File: src/rtl/systolic_seq_ctrl.sv
// Job sequencer for the NxN weight-stationary systolic array: clear, weight load,
// activation stream, drain, result write-back. All outputs are registered.
module systolic_seq_ctrl #(
  parameter int N      = 4,
  parameter int K_W    = 8,
  parameter int ADDR_W = 8
) (
  input  logic              clk,
  input  logic              rst,
  input  logic              start,
  input  logic              clear_all,
  input  logic [K_W-1:0]    k_len,
  output logic              busy,
  output logic              done,
  output logic              arr_clr,
  output logic              w_rd_en,
  output logic [ADDR_W-1:0] w_rd_addr,
  output logic              w_load,
  output logic              a_rd_en,
  output logic [ADDR_W-1:0] a_rd_addr,
  output logic              arr_en,
  output logic              res_wr_en,
  output logic [ADDR_W-1:0] res_wr_addr
);

  localparam int LAT = 2*N - 1;

  typedef enum logic [2:0] {IDLE, CLR, LOADW, STREAM, DRAIN} state_t;

  state_t            state;
  logic [K_W-1:0]    k_reg;
  // vld_pipe[i] marks an activation read i+1 cycles ago; the tap at LAT-1
  // registers into res_wr_en exactly LAT cycles after its arr_en cycle.
  logic [LAT-1:0]    vld_pipe;
  logic [ADDR_W-1:0] k_last;
  logic              last_w, last_a, last_r;

  assign k_last = ADDR_W'(k_reg) - ADDR_W'(1);
  assign last_w = (w_rd_addr == ADDR_W'(N-1));
  assign last_a = (a_rd_addr == k_last);
  assign last_r = res_wr_en && (res_wr_addr == k_last);

  always_ff @(posedge clk) begin
    if (rst || clear_all) begin
      state       <= IDLE;
      k_reg       <= '0;
      vld_pipe    <= '0;
      busy        <= 1'b0;
      done        <= 1'b0;
      arr_clr     <= !rst && clear_all;
      w_rd_en     <= 1'b0;
      w_rd_addr   <= '0;
      w_load      <= 1'b0;
      a_rd_en     <= 1'b0;
      a_rd_addr   <= '0;
      arr_en      <= 1'b0;
      res_wr_en   <= 1'b0;
      res_wr_addr <= '0;
    end else begin
      done        <= 1'b0;
      arr_clr     <= 1'b0;
      w_load      <= w_rd_en;
      arr_en      <= a_rd_en;
      vld_pipe    <= {vld_pipe[LAT-2:0], a_rd_en};
      res_wr_en   <= vld_pipe[LAT-1];
      res_wr_addr <= !vld_pipe[LAT-1] ? '0 :
                     res_wr_en ? res_wr_addr + ADDR_W'(1) : '0;
      case (state)
        IDLE: begin
          if (start && (k_len != '0)) begin
            state   <= CLR;
            busy    <= 1'b1;
            arr_clr <= 1'b1;
            k_reg   <= k_len;
          end
        end
        CLR: begin
          state     <= LOADW;
          w_rd_en   <= 1'b1;
          w_rd_addr <= '0;
        end
        LOADW: begin
          if (last_w) begin
            state     <= STREAM;
            w_rd_en   <= 1'b0;
            w_rd_addr <= '0;
            a_rd_en   <= 1'b1;
            a_rd_addr <= '0;
          end else begin
            w_rd_addr <= w_rd_addr + ADDR_W'(1);
          end
        end
        STREAM: begin
          if (last_a) begin
            state     <= DRAIN;
            a_rd_en   <= 1'b0;
            a_rd_addr <= '0;
          end else begin
            a_rd_addr <= a_rd_addr + ADDR_W'(1);
          end
        end
        DRAIN: begin
          // arr_en keeps flushing zeros until the final result is written
          if (last_r) begin
            state  <= IDLE;
            busy   <= 1'b0;
            done   <= 1'b1;
            arr_en <= 1'b0;
          end else begin
            arr_en <= 1'b1;
          end
        end
        default: state <= IDLE;
      endcase
    end
  end

endmodule
File: config.mk
export PLATFORM = ihp-sg13g2
export DESIGN_NAME = systolic_seq_ctrl
export DESIGN_NICKNAME = d
export VERILOG_FILES = /design/src/rtl/systolic_seq_ctrl.sv
export SDC_FILE = /design/constraint.sdc
export NUM_CORES = 1
export LEC_CHECK = 0
export BUFFER_PORTS_ARGS = -buffer_cell sg13g2_buf_2
export CAP_MARGIN = 30
export CORE_MARGIN = 20
export CORE_UTILIZATION = 30
export CTS_CLUSTER_SIZE = 7
export DETAILED_ROUTE_END_ITERATION = 10
export PLACE_DENSITY = 0.46
export SYNTH_ARGS = -nofsm -noshare
export SYNTH_HDL_FRONTEND = slang
export SYNTH_SLANG_ARGS = --single-unit
File: constraint.sdc
create_clock -name clk -period 1.72 [get_ports clk]
set_input_delay 0 -clock clk [delete_from_list [all_inputs] [get_ports clk]]
set_output_delay 0 -clock clk [all_outputs]
set_load 0.05 [all_outputs]
# Word level (Yosys, flattened, before mapping)
# Cells that the tools add are included.
dict set report classes {
  reduce_logical 18
  bitwise 3
  n_mux 24
  eq_ne 11
  n_addsub 4
}
# operator n
set ops {}
lappend ops {{$pmux W8 S2} 2}
lappend ops {{$add A8 B1 Y8 const B} 3}
lappend ops {{$mux W8} 3}
lappend ops {{$eq A8 B8 Y1} 2}
lappend ops {{$pmux W3 S5} 1}
lappend ops {{$mux W3} 4}
lappend ops {{$mux W1} 11}
lappend ops {{$eq A8 B2 Y1 const B} 1}
lappend ops {{$ne A2 B2 Y1 const B} 4}
lappend ops {{$reduce_bool A8 Y1} 1}
lappend ops {{$sub A8 B1 Y8 const B} 1}
lappend ops {{$eq A3 B2 Y1 const B} 2}
lappend ops {{$pmux W1 S2} 3}
lappend ops {{$reduce_and A2 Y1} 3}
lappend ops {{$reduce_and A3 Y1} 2}
lappend ops {{$reduce_bool A2 Y1} 3}
lappend ops {{$reduce_and A4 Y1} 1}
lappend ops {{$eq A3 B1 Y1 const B} 1}
lappend ops {{$eq A3 B3 Y1 const B} 1}
lappend ops {{$logic_and A1 B1 Y1} 3}
lappend ops {{$logic_not A3 Y1} 1}
lappend ops {{$not A1 Y1} 3}
lappend ops {{$reduce_or A3 Y1} 1}
lappend ops {{$reduce_or A2 Y1} 1}
lappend ops {{other kinds (2)} 2}
dict set report totals {
  inputBits 12
  regBits 50
  out_inout_bits 32
  word_cells 74
}

# Longest topological paths before layout
# Gate-level depths: netlist of run 1.
dict set report logic_depth {
  depth_word 5
  depth_mapped 9
  ltp_nobuf 6
}

# Worst setup path before layout of run 1
# Ideal clock, no wire load.
dict set report synth_path {
  path_type {register to register}
  start {register w_rd_addr[0]}
  end {register a_rd_addr[7]}
  arrival_time_ns 1.283
  path_buffers 1
  t_required_ns 1.590
  path_stages_with_launch 8
  setup_ns 0.130
  path_slack_ns 0.306
  period_less_slack_ns 1.414
  path_cell_list {dfrbpq_1 nand2_1 nor4_2 o21ai_1 buf_1 nor4_1 xnor2_1 nor3_1}
}
dict set report synth_via {
  elab_chain_len 3
}
# element line
set synth_rtl {}
lappend synth_rtl {{start, declared} 17} ;# output logic [ADDR_W-1:0] w_rd_addr,
lappend synth_rtl {{start signal, assigned} 90} ;# w_rd_addr <= w_rd_addr + ADDR_W'(1);
lappend synth_rtl {{$eq A8 B2 Y1} 39} ;# assign last_w = (w_rd_addr == ADDR_W'(N-1));
lappend synth_rtl {{$ne A2 B2 Y1 (no source line)} --}
lappend synth_rtl {{$reduce_and A2 Y1 (no source line)} --}
lappend synth_rtl {{end signal, assigned} 99} ;# a_rd_addr <= a_rd_addr + ADDR_W'(1);
lappend synth_rtl {{end, declared} 20} ;# output logic [ADDR_W-1:0] a_rd_addr,
# Every way passes these cells.
# A chain may end at the register's enable or synchronous reset.

# Worst setup path after layout of run 1
dict set report layout_path {
  start {register k_reg[1]}
  end {register a_rd_addr[4]}
}
dict set report layout_via {
  elab_chain_len 4
}
# element line
set layout_rtl {}
lappend layout_rtl {{start, declared} 31} ;# logic [K_W-1:0] k_reg;
lappend layout_rtl {{start signal, assigned} 74} ;# k_reg <= k_len;
lappend layout_rtl {{$sub A8 B1 Y8} 38} ;# assign k_last = ADDR_W'(k_reg) - ADDR_W'(1);
lappend layout_rtl {{$eq A8 B8 Y1} 40} ;# assign last_a = (a_rd_addr == k_last);
lappend layout_rtl {{$mux W8} 94} ;# if (last_a) begin
lappend layout_rtl {{$pmux W8 S2} 68} ;# case (state)
# Every way passes these cells.

==> results by group, run 1 <==
Critical path
  • Crit Reg-Reg Endpoint: a_rd_addr[4]$_SDFFE_PP0P_
  • Worst Setup Start Kind: register
  • Reg-to-Reg Start: k_reg[1]$_SDFFE_PP0P_
  • WP data required: roughly 1.8 ns
  • Reg-to-reg setup timing slack: ~0.28 ns
  • Setup CP Type: register to register
  • Worst EP arrival: around 1.5 ns
  • Crit Path Max Fanout: 8
  • Crit end category: register
  • Worst Reg-to-Reg Cells: 7

Worst hold path
  • WHS Endpoint: k_reg[5]$_SDFFE_PP0P_
  • Worst Hold Class: input pin to register
  • Min-delay src: k_len[5]
  • Worst hold path depth: 3

Yosys
  • Sequential area share after synthesis: between 50% and 60%
  • Post-synthesis cell count: roughly 280
  • Cell with the most instances after synthesis: dfrbpq_1
  • Seq cells post-synth: 50
  • Top_reg_cell synth: dfrbpq_1
  • Synth area leaders: dfrbpq_1, xnor2_1, nor2_1
  • Post-synthesis cell type count: 28
  • Synth area leader: dfrbpq_1
  • Area share of the largest cell type after synthesis: about half
  • Post-Syn Area: approximately 4900 um2
  • Average cell area after synthesis: around 17 um2
  • Synth warn: 1
  • Post-synth top cells: dfrbpq_1, nor2_1, and2_1, xnor2_1

Cells and area
  • Finished Layout Cells: approximately 400
  • Nets@finish: between 400 and 500
  • Filler Cells Inserted: around 1,000
  • Diodes inserted: 0
  • Synth-to-Final Area Change: 19.2%
  • Share of cells above drive strength 1: between 10% and 20%

Global routing
  • Total GRT Usage: under 10%
  • Largest net degree at the start of global routing: 9
  • Total gr overflow: 0
  • Initial antenna violation count: 0
  • Vias in the first global route: ~2,200
  • Global-route wire length before repair: 14,500 um

Run status
  • Outcome: complete, no violations

Die
  • Die width: 167 um
  • DIE HEIGHT: about 170 um
  • Row count: 32
  • Tap Cells: 0
  • Top-level I/O count: 44
  • Initial core utilization: roughly a third
  • Core area: between 15,000 and 20,000 um2
  • Die footprint: 28,000 um2

STA
  • Final Critical Period: 1.44 ns
  • Setup TNS: 0 ns
  • Final clock skew: around 0.011 ns
  • RSZ-0062 raised after global routing: no
  • Final period util: 83.7%
  • Final setup viols: 0
  • Rel. slew slack: around 90%
  • Fin. Hold Viols: 0
  • Final slew viol count: 0
  • Max-fanout violation count: 0
  • Fmax: 695 MHz
  • Worst slew pin tran: around 0.28 ns

Drt
  • Routed vias: 2,041
  • # DRC: 0
  • DRT Wirelength: 9270 um
  • DR pass1 iterations: 4
  • Vias/cell: 5.18
  • Routed Antenna Nets: 0
  • Iteration-0 DRC count of the detailed router: 56
  • Per-cell routed wire length: 23.5 um

Placement
  • RD Place Congestion: 0.495
  • Placed insts: 377
  • Final HPWL DP: between 7000 and 8000 um
  • Port-buffer cells: 43

CTS
  • PostCTS Resize Cnt: 0
  • Worst-Skew Late Latency: 0.24 ns
  • CTS buffer count: 9
  • CTS root buffer: buf_4
  • Clock H-tree levels: 3
  • Worst-path clk slew: ~0.06 ns
  • CTS tree: done
  • Sink Count: 50
  • CTS Buffer Depth: 2

Flow run
  • Max-cap viol count: 0

Power and ir drop
  • VDD IR max: approximately 4300 uV
  • Leakage power: between 600 and 700 nW
  • PD cells: approximately 380 nW/um2
cells by family (layout without fill, tap and decap cells):
group | Yosys count | in the layout | share of synthesized area (%)
other cells | 1 | 50 | 0.149
flops | 50 | 50 | 50.4
simple gates | 132 | 132 | 25.0
mux | 12 | 12 | 4.48
compound gates | 31 | 31 | 6.54
buf+inv | 24 | 87 | 3.81
xor+xnor | 32 | 32 | 9.57
critical path: stages, from the launching register on:
cell and delay [ns]:
dfrbpq_1 0.26, nor4_2 0.18, and2_1 0.19, xnor2_1 0.09
a221oi_1 0.19, a221oi_1 0.11, buf_1 0.16, nor3_1 0.13
worst max path at each step:
stage / from / endpoint / slack, ns / cells past startpoint
floorplan: w_rd_addr[0]$_SDFFE_PP0P_ / a_rd_addr[7]$_SDFFE_PP0P_ / 0.31 / 7
detailed placement: k_reg[1]$_SDFFE_PP0P_ / a_rd_addr[4]$_SDFFE_PP0P_ / 0.29 / 7
CTS: k_reg[1]$_SDFFE_PP0P_ / a_rd_addr[4]$_SDFFE_PP0P_ / 0.25 / 7
global route: k_reg[1]$_SDFFE_PP0P_ / a_rd_addr[4]$_SDFFE_PP0P_ / 0.13 / 7
global placement: k_reg[1]$_SDFFE_PP0P_ / a_rd_addr[7]$_SDFFE_PP0P_ / 0.30 / 7
finish: k_reg[1]$_SDFFE_PP0P_ / a_rd_addr[4]$_SDFFE_PP0P_ / 0.28 / 7
cell type report:
type / count / area (um2) / area share (%)
clock inverter: 6 / 32.7 / 0.564
timing repair buffer: 59 / 526 / 9.09
sequential: 50 / 2450 / 42.3
inverter: 13 / 70.8 / 1.22
tie: 50 / 363 / 6.27
clock buffer: 9 / 131 / 2.26
multi-input combinational: 207 / 2210 / 38.3
stage by stage:
| stage | hold slack, ns | power, mW | worst slack, ns | cell area, um2 | util [%] |
|---|---|---|---|---|---|
| final | 0.0303 | 2.20 | 0.281 | 5790 | 37.7 |
| after floorplan | 0.0527 | 1.71 | 0.306 | 5210 | - |
| after detailed placement | 0.161 | 1.74 | 0.288 | 5590 | 36.5 |
| after CTS | 0.0125 | 2.24 | 0.250 | 5790 | 37.7 |
| after global placement | 0.160 | 1.75 | 0.297 | 5590 | 36.5 |
| after global routing | 0.00686 | 2.29 | 0.132 | 5790 | 37.7 |
report_power, final:
part	total [mW]	switching, mW	internal [mW]
Sequential	1.59	0.00894	1.58
Clock	0.479	0.275	0.204
Combinational	0.136	0.0781	0.0583
cells in the final DEF, fill, tap and decap left out, types with 3 or more instances in the layout:
cell	Yosys	routed
tiehi	1	50
nor2_1	32	32
and2_1	23	23
nor3_1	16	16
buf_1	8	13
buf_4	0	9
xor2_1	12	12
or4_1	5	5
a22oi_1	3	3
o21ai_1	9	9
dfrbpq_1	50	50
nand3b_1	3	3
inv_1	13	19
xnor2_1	20	20
a21oi_1	13	13
nand2_1	16	16
mux2_1	12	12
buf_2	1	44
nand3_1	5	5
nor4_2	3	3
nor2b_1	12	12
a221oi_1	5	5
nor4_1	7	7
nand2b_1	4	4
repair_timing:
action | CTS | global route
endpoints found under the hold margin | 1 | 0
setup buffers | 0 | 0
hold buffers | 2 | 0
per-layer routing:
metal   share of wire [%]  up-vias  wire (um)  GRT usage (%)
Metal3                 45        6       4140           7.42
Metal4               0.40        0         37              0
Metal1                  -     1166          -              -
Metal5                  0        -          0              0
Metal2                 55      869       5090           11.6
(Power assumes the default switching activity.)
==> inputs of run 2 (changes only) <==
Settings changed: ABC_AREA set to 1.
Clock period 1.72 ns to 1.5 ns, I/O delays scaled along.
==> run 2 against run 1 <==
Clock-buffer cell count did not move. Hold slack improved by 0.060 ns. Sequential cell count did not move. Die area fell by 3.6%. Critical endpoint is now a_rd_addr[7]$_SDFFE_PP0P_. Setup slack got worse by 0.25 ns. Clock power rose by 11%. Combinational power rose by 63%. Critical path depth rose by 7.
==> results by group, run 2 <==
Run status
  • Outcome: complete, no violations

Cells and area
  • Nets@finish: 444
  • Most common cell after layout, fill and taps aside: tiehi
  • Final Cell Area: 5830 um2
  • Share of cells above drive strength 1: about a fifth
  • Synth-to-Final Area Change: 26.1%
  • Fin util: 38.9%
  • Diodes inserted: 0
  • Finished Layout Cells: around 440
  • Filler Cells Inserted: 1,008
  • Commonest non-fill, non-tap cells in the layout: tiehi, dfrbpq_1, inv_1, buf_2, nor2_1

STA
  • Min Hold Slack: slightly above 0.09 ns
  • Rel. slew slack: approximately nine tenths
  • Worst slew pin tran: approximately 0.25 ns
  • Final clock skew: about 0.0062 ns
  • Final slew viol count: 0
  • RSZ-0062 raised after global routing: yes
  • Final setup viols: 0
  • Final Critical Period: around 1.5 ns
  • Max-fanout violation count: 0
  • Fin. Hold Viols: 0
  • Final period util: 97.8%
  • Fmax: 681 MHz

Die
  • Core area: 15,000 um2
  • Tap Cells: 0
  • Row count: 32
  • DIE HEIGHT: around 160 um
  • Top-level I/O count: 44
  • Die footprint: 27,000 um2
  • Initial core utilization: 30.9%
  • Die width: between 150 and 200 um

Drt
  • Per-cell routed wire length: 20.2 um
  • DRT Wirelength: ~8800 um
  • Vias/cell: between 4 and 5
  • Wl on Metal2: 5170 um
  • WL Metal3: approximately 3500 um
  • Metal4 routed WL: between 150 and 200 um
  • Iteration-0 DRC count of the detailed router: a little under 90
  • Routed Antenna Nets: 0
  • # DRC: 0
  • DR pass1 iterations: 4
  • Routed vias: 2,120

Power and ir drop
  • Comb power frac: 8.6%
  • Leakage power: ~580 nW
  • P_int: approximately 2.1 mW
  • VDD IR max: 4830 uV
  • Clock network fraction of design power: between 20% and 30%
  • Switching power: between 0.4 and 0.5 mW
  • Switch share: 17.1%
  • PD cells: around 440 nW/um2
  • Seq pwr share: between 70% and 80%

Global routing
  • Global-route wire length before repair: 14,000 um
  • Vias in the first global route: 2,244
  • Largest net degree at the start of global routing: 9
  • Total GRT Usage: approximately 4.7%
  • Initial antenna violation count: 0
  • Total gr overflow: 0

CTS
  • CTS root buffer: buf_4
  • Clock H-tree levels: 3
  • Worst-Skew Late Latency: between 0.2 and 0.25 ns
  • Sink Count: 50
  • CTS tree: done
  • Worst-path clk slew: about 0.05 ns
  • CTS buffer count: 9
  • CTS Buffer Depth: 2

Yosys
  • Post-Syn Area: 4630 um2
  • Cell with the most instances after synthesis: dfrbpq_1
  • Average cell area after synthesis: between 15 and 20 um2
  • Top_reg_cell synth: dfrbpq_1
  • Area share of the largest cell type after synthesis: a little over half
  • Sequential area share after synthesis: around 53%
  • Synth area leader: dfrbpq_1
  • Synth warn: 1
  • Post-synth top cells: dfrbpq_1, nand2_1, inv_1, nor2_1, a21oi_1
  • Seq cells post-synth: 50
  • Post-synthesis cell count: roughly 310
  • Synth area leaders: dfrbpq_1, nand2_1, nor2_1
  • Post-synthesis cell type count: 23

Placement
  • Port-buffer cells: 43
  • RD Place Congestion: approximately 0.47
  • Final HPWL DP: 7010 um
  • Placed insts: between 400 and 500
  • Instance area after placement: around 5400 um2

Critical path
  • Setup CP Type: register to register
  • Worst Setup Start Kind: register
  • WP data required: 1.62 ns
  • Worst EP arrival: between 1.5 and 2 ns
  • Crit Path Max Fanout: 7
  • Crit end category: register

Flow run
  • Max-cap viol count: 0

Worst hold path
  • Worst Hold Class: input pin to register
[run 2: cell types whose count changed in the layout (fill, tap and decap cells not counted), sizes merged, moves of 5 or more]
cell | previous run | this run
inv | 19 | 48
nor2 | 32 | 44
and2 | 23 | 0
xor2 | 12 | 1
dlygate4sd3 | 2 | 10
xnor2 | 20 | 13
mux2 | 12 | 0
or4 | 5 | 0
a21oi | 13 | 28
nand3 | 5 | 14
nor4 | 10 | 2
nand2 | 16 | 56
[run 2: cell type report]
class	instances	area [um2]	area share, %
clock buffer	9	131	2.24
clock inverter	6	32.7	0.560
tie	50	363	6.22
sequential	50	2450	42.1
timing repair buffer	69	675	11.6
multi-input combinational	210	1950	33.4
inverter	42	230	3.95
[run 2: power groups by stage]
stage,registers (mW),clock network [mW],logic (mW)
after global routing,1.83,0.623,0.251
after CTS,1.83,0.570,0.207
after detailed placement,1.85,0,0.190
final,1.83,0.531,0.222
after floorplan,1.86,0,0.131
after global placement,1.85,0,0.189
[run 2: logic make-up (layout without fill, tap and decap cells)]
| group | count (synthesis) | count (layout) | share of synthesized area [%] |
|---|---|---|---|
| other | 1 | 50 | 0.157 |
| xor gates and xnor gates | 14 | 14 | 4.39 |
| buffers and inverters | 47 | 126 | 5.73 |
| AOI/OAI and AO/OA | 45 | 45 | 9.29 |
| DFF | 50 | 50 | 52.9 |
| and+or+nand+nor | 151 | 151 | 27.5 |
[run 2: what timing repair did]
action	in CTS	in global routing
endpoints found under the hold margin	9	0
hold buffers	10	0
setup buffers	0	5
endpoints found under the setup margin	0	12
resized for setup	0	15
[run 2: worst paths after layout]
| kind | end | depth (start not counted) | from | slack, ns |
|---|---|---|---|---|
| worst max register to register | a_rd_addr[7]$_SDFFE_PP0P_ | 14 | k_reg[1]$_SDFFE_PP0P_ | 0.03 |
| worst max-delay path | a_rd_addr[7]$_SDFFE_PP0P_ | 14 | k_reg[1]$_SDFFE_PP0P_ | 0.03 |
| worst min register to register | vld_pipe[5]$_SDFF_PP0_ | 1 | vld_pipe[4]$_SDFF_PP0_ | 0.26 |
| worst min-delay path | state[0]$_SDFFE_PP0P_ | 4 | clear_all | 0.09 |
[run 2: critical path: stages, from the launching register on]
cell and delay (ns):
dfrbpq_2 0.20, nor2_2 0.09, nand4_1 0.10, buf_2 0.11, nor2_2 0.08, nand3_1 0.14, nand2_2 0.08, nand2_2 0.04
nand2_1 0.03, nand3_1 0.13, buf_1 0.11, nand2_2 0.04, nand2_2 0.06, nand2_2 0.09, nor2_1 0.06
[run 2: metrics by stage]
step / power (mW) / TNS (ns) / setup slack (ns)
after floorplan: 1.99 / 0 / 0.0710
after global placement: 2.04 / 0 / 0.0508
after global routing: 2.70 / -1.13 / -0.120
after detailed placement: 2.04 / 0 / 0.0396
final: 2.58 / 0 / 0.0324
after CTS: 2.60 / 0 / 0.0183
[run 2: layer usage]
| layer | part of all wire (%) | global-route usage [%] | vias up |
|---|---|---|---|
| Metal5 | 0 | 0 | - |
| Metal4 | 1.9 | 0 | 0 |
| Metal3 | 39 | 6.81 | 17 |
| Metal2 | 59 | 12.8 | 872 |
| Metal1 | - | - | 1231 |
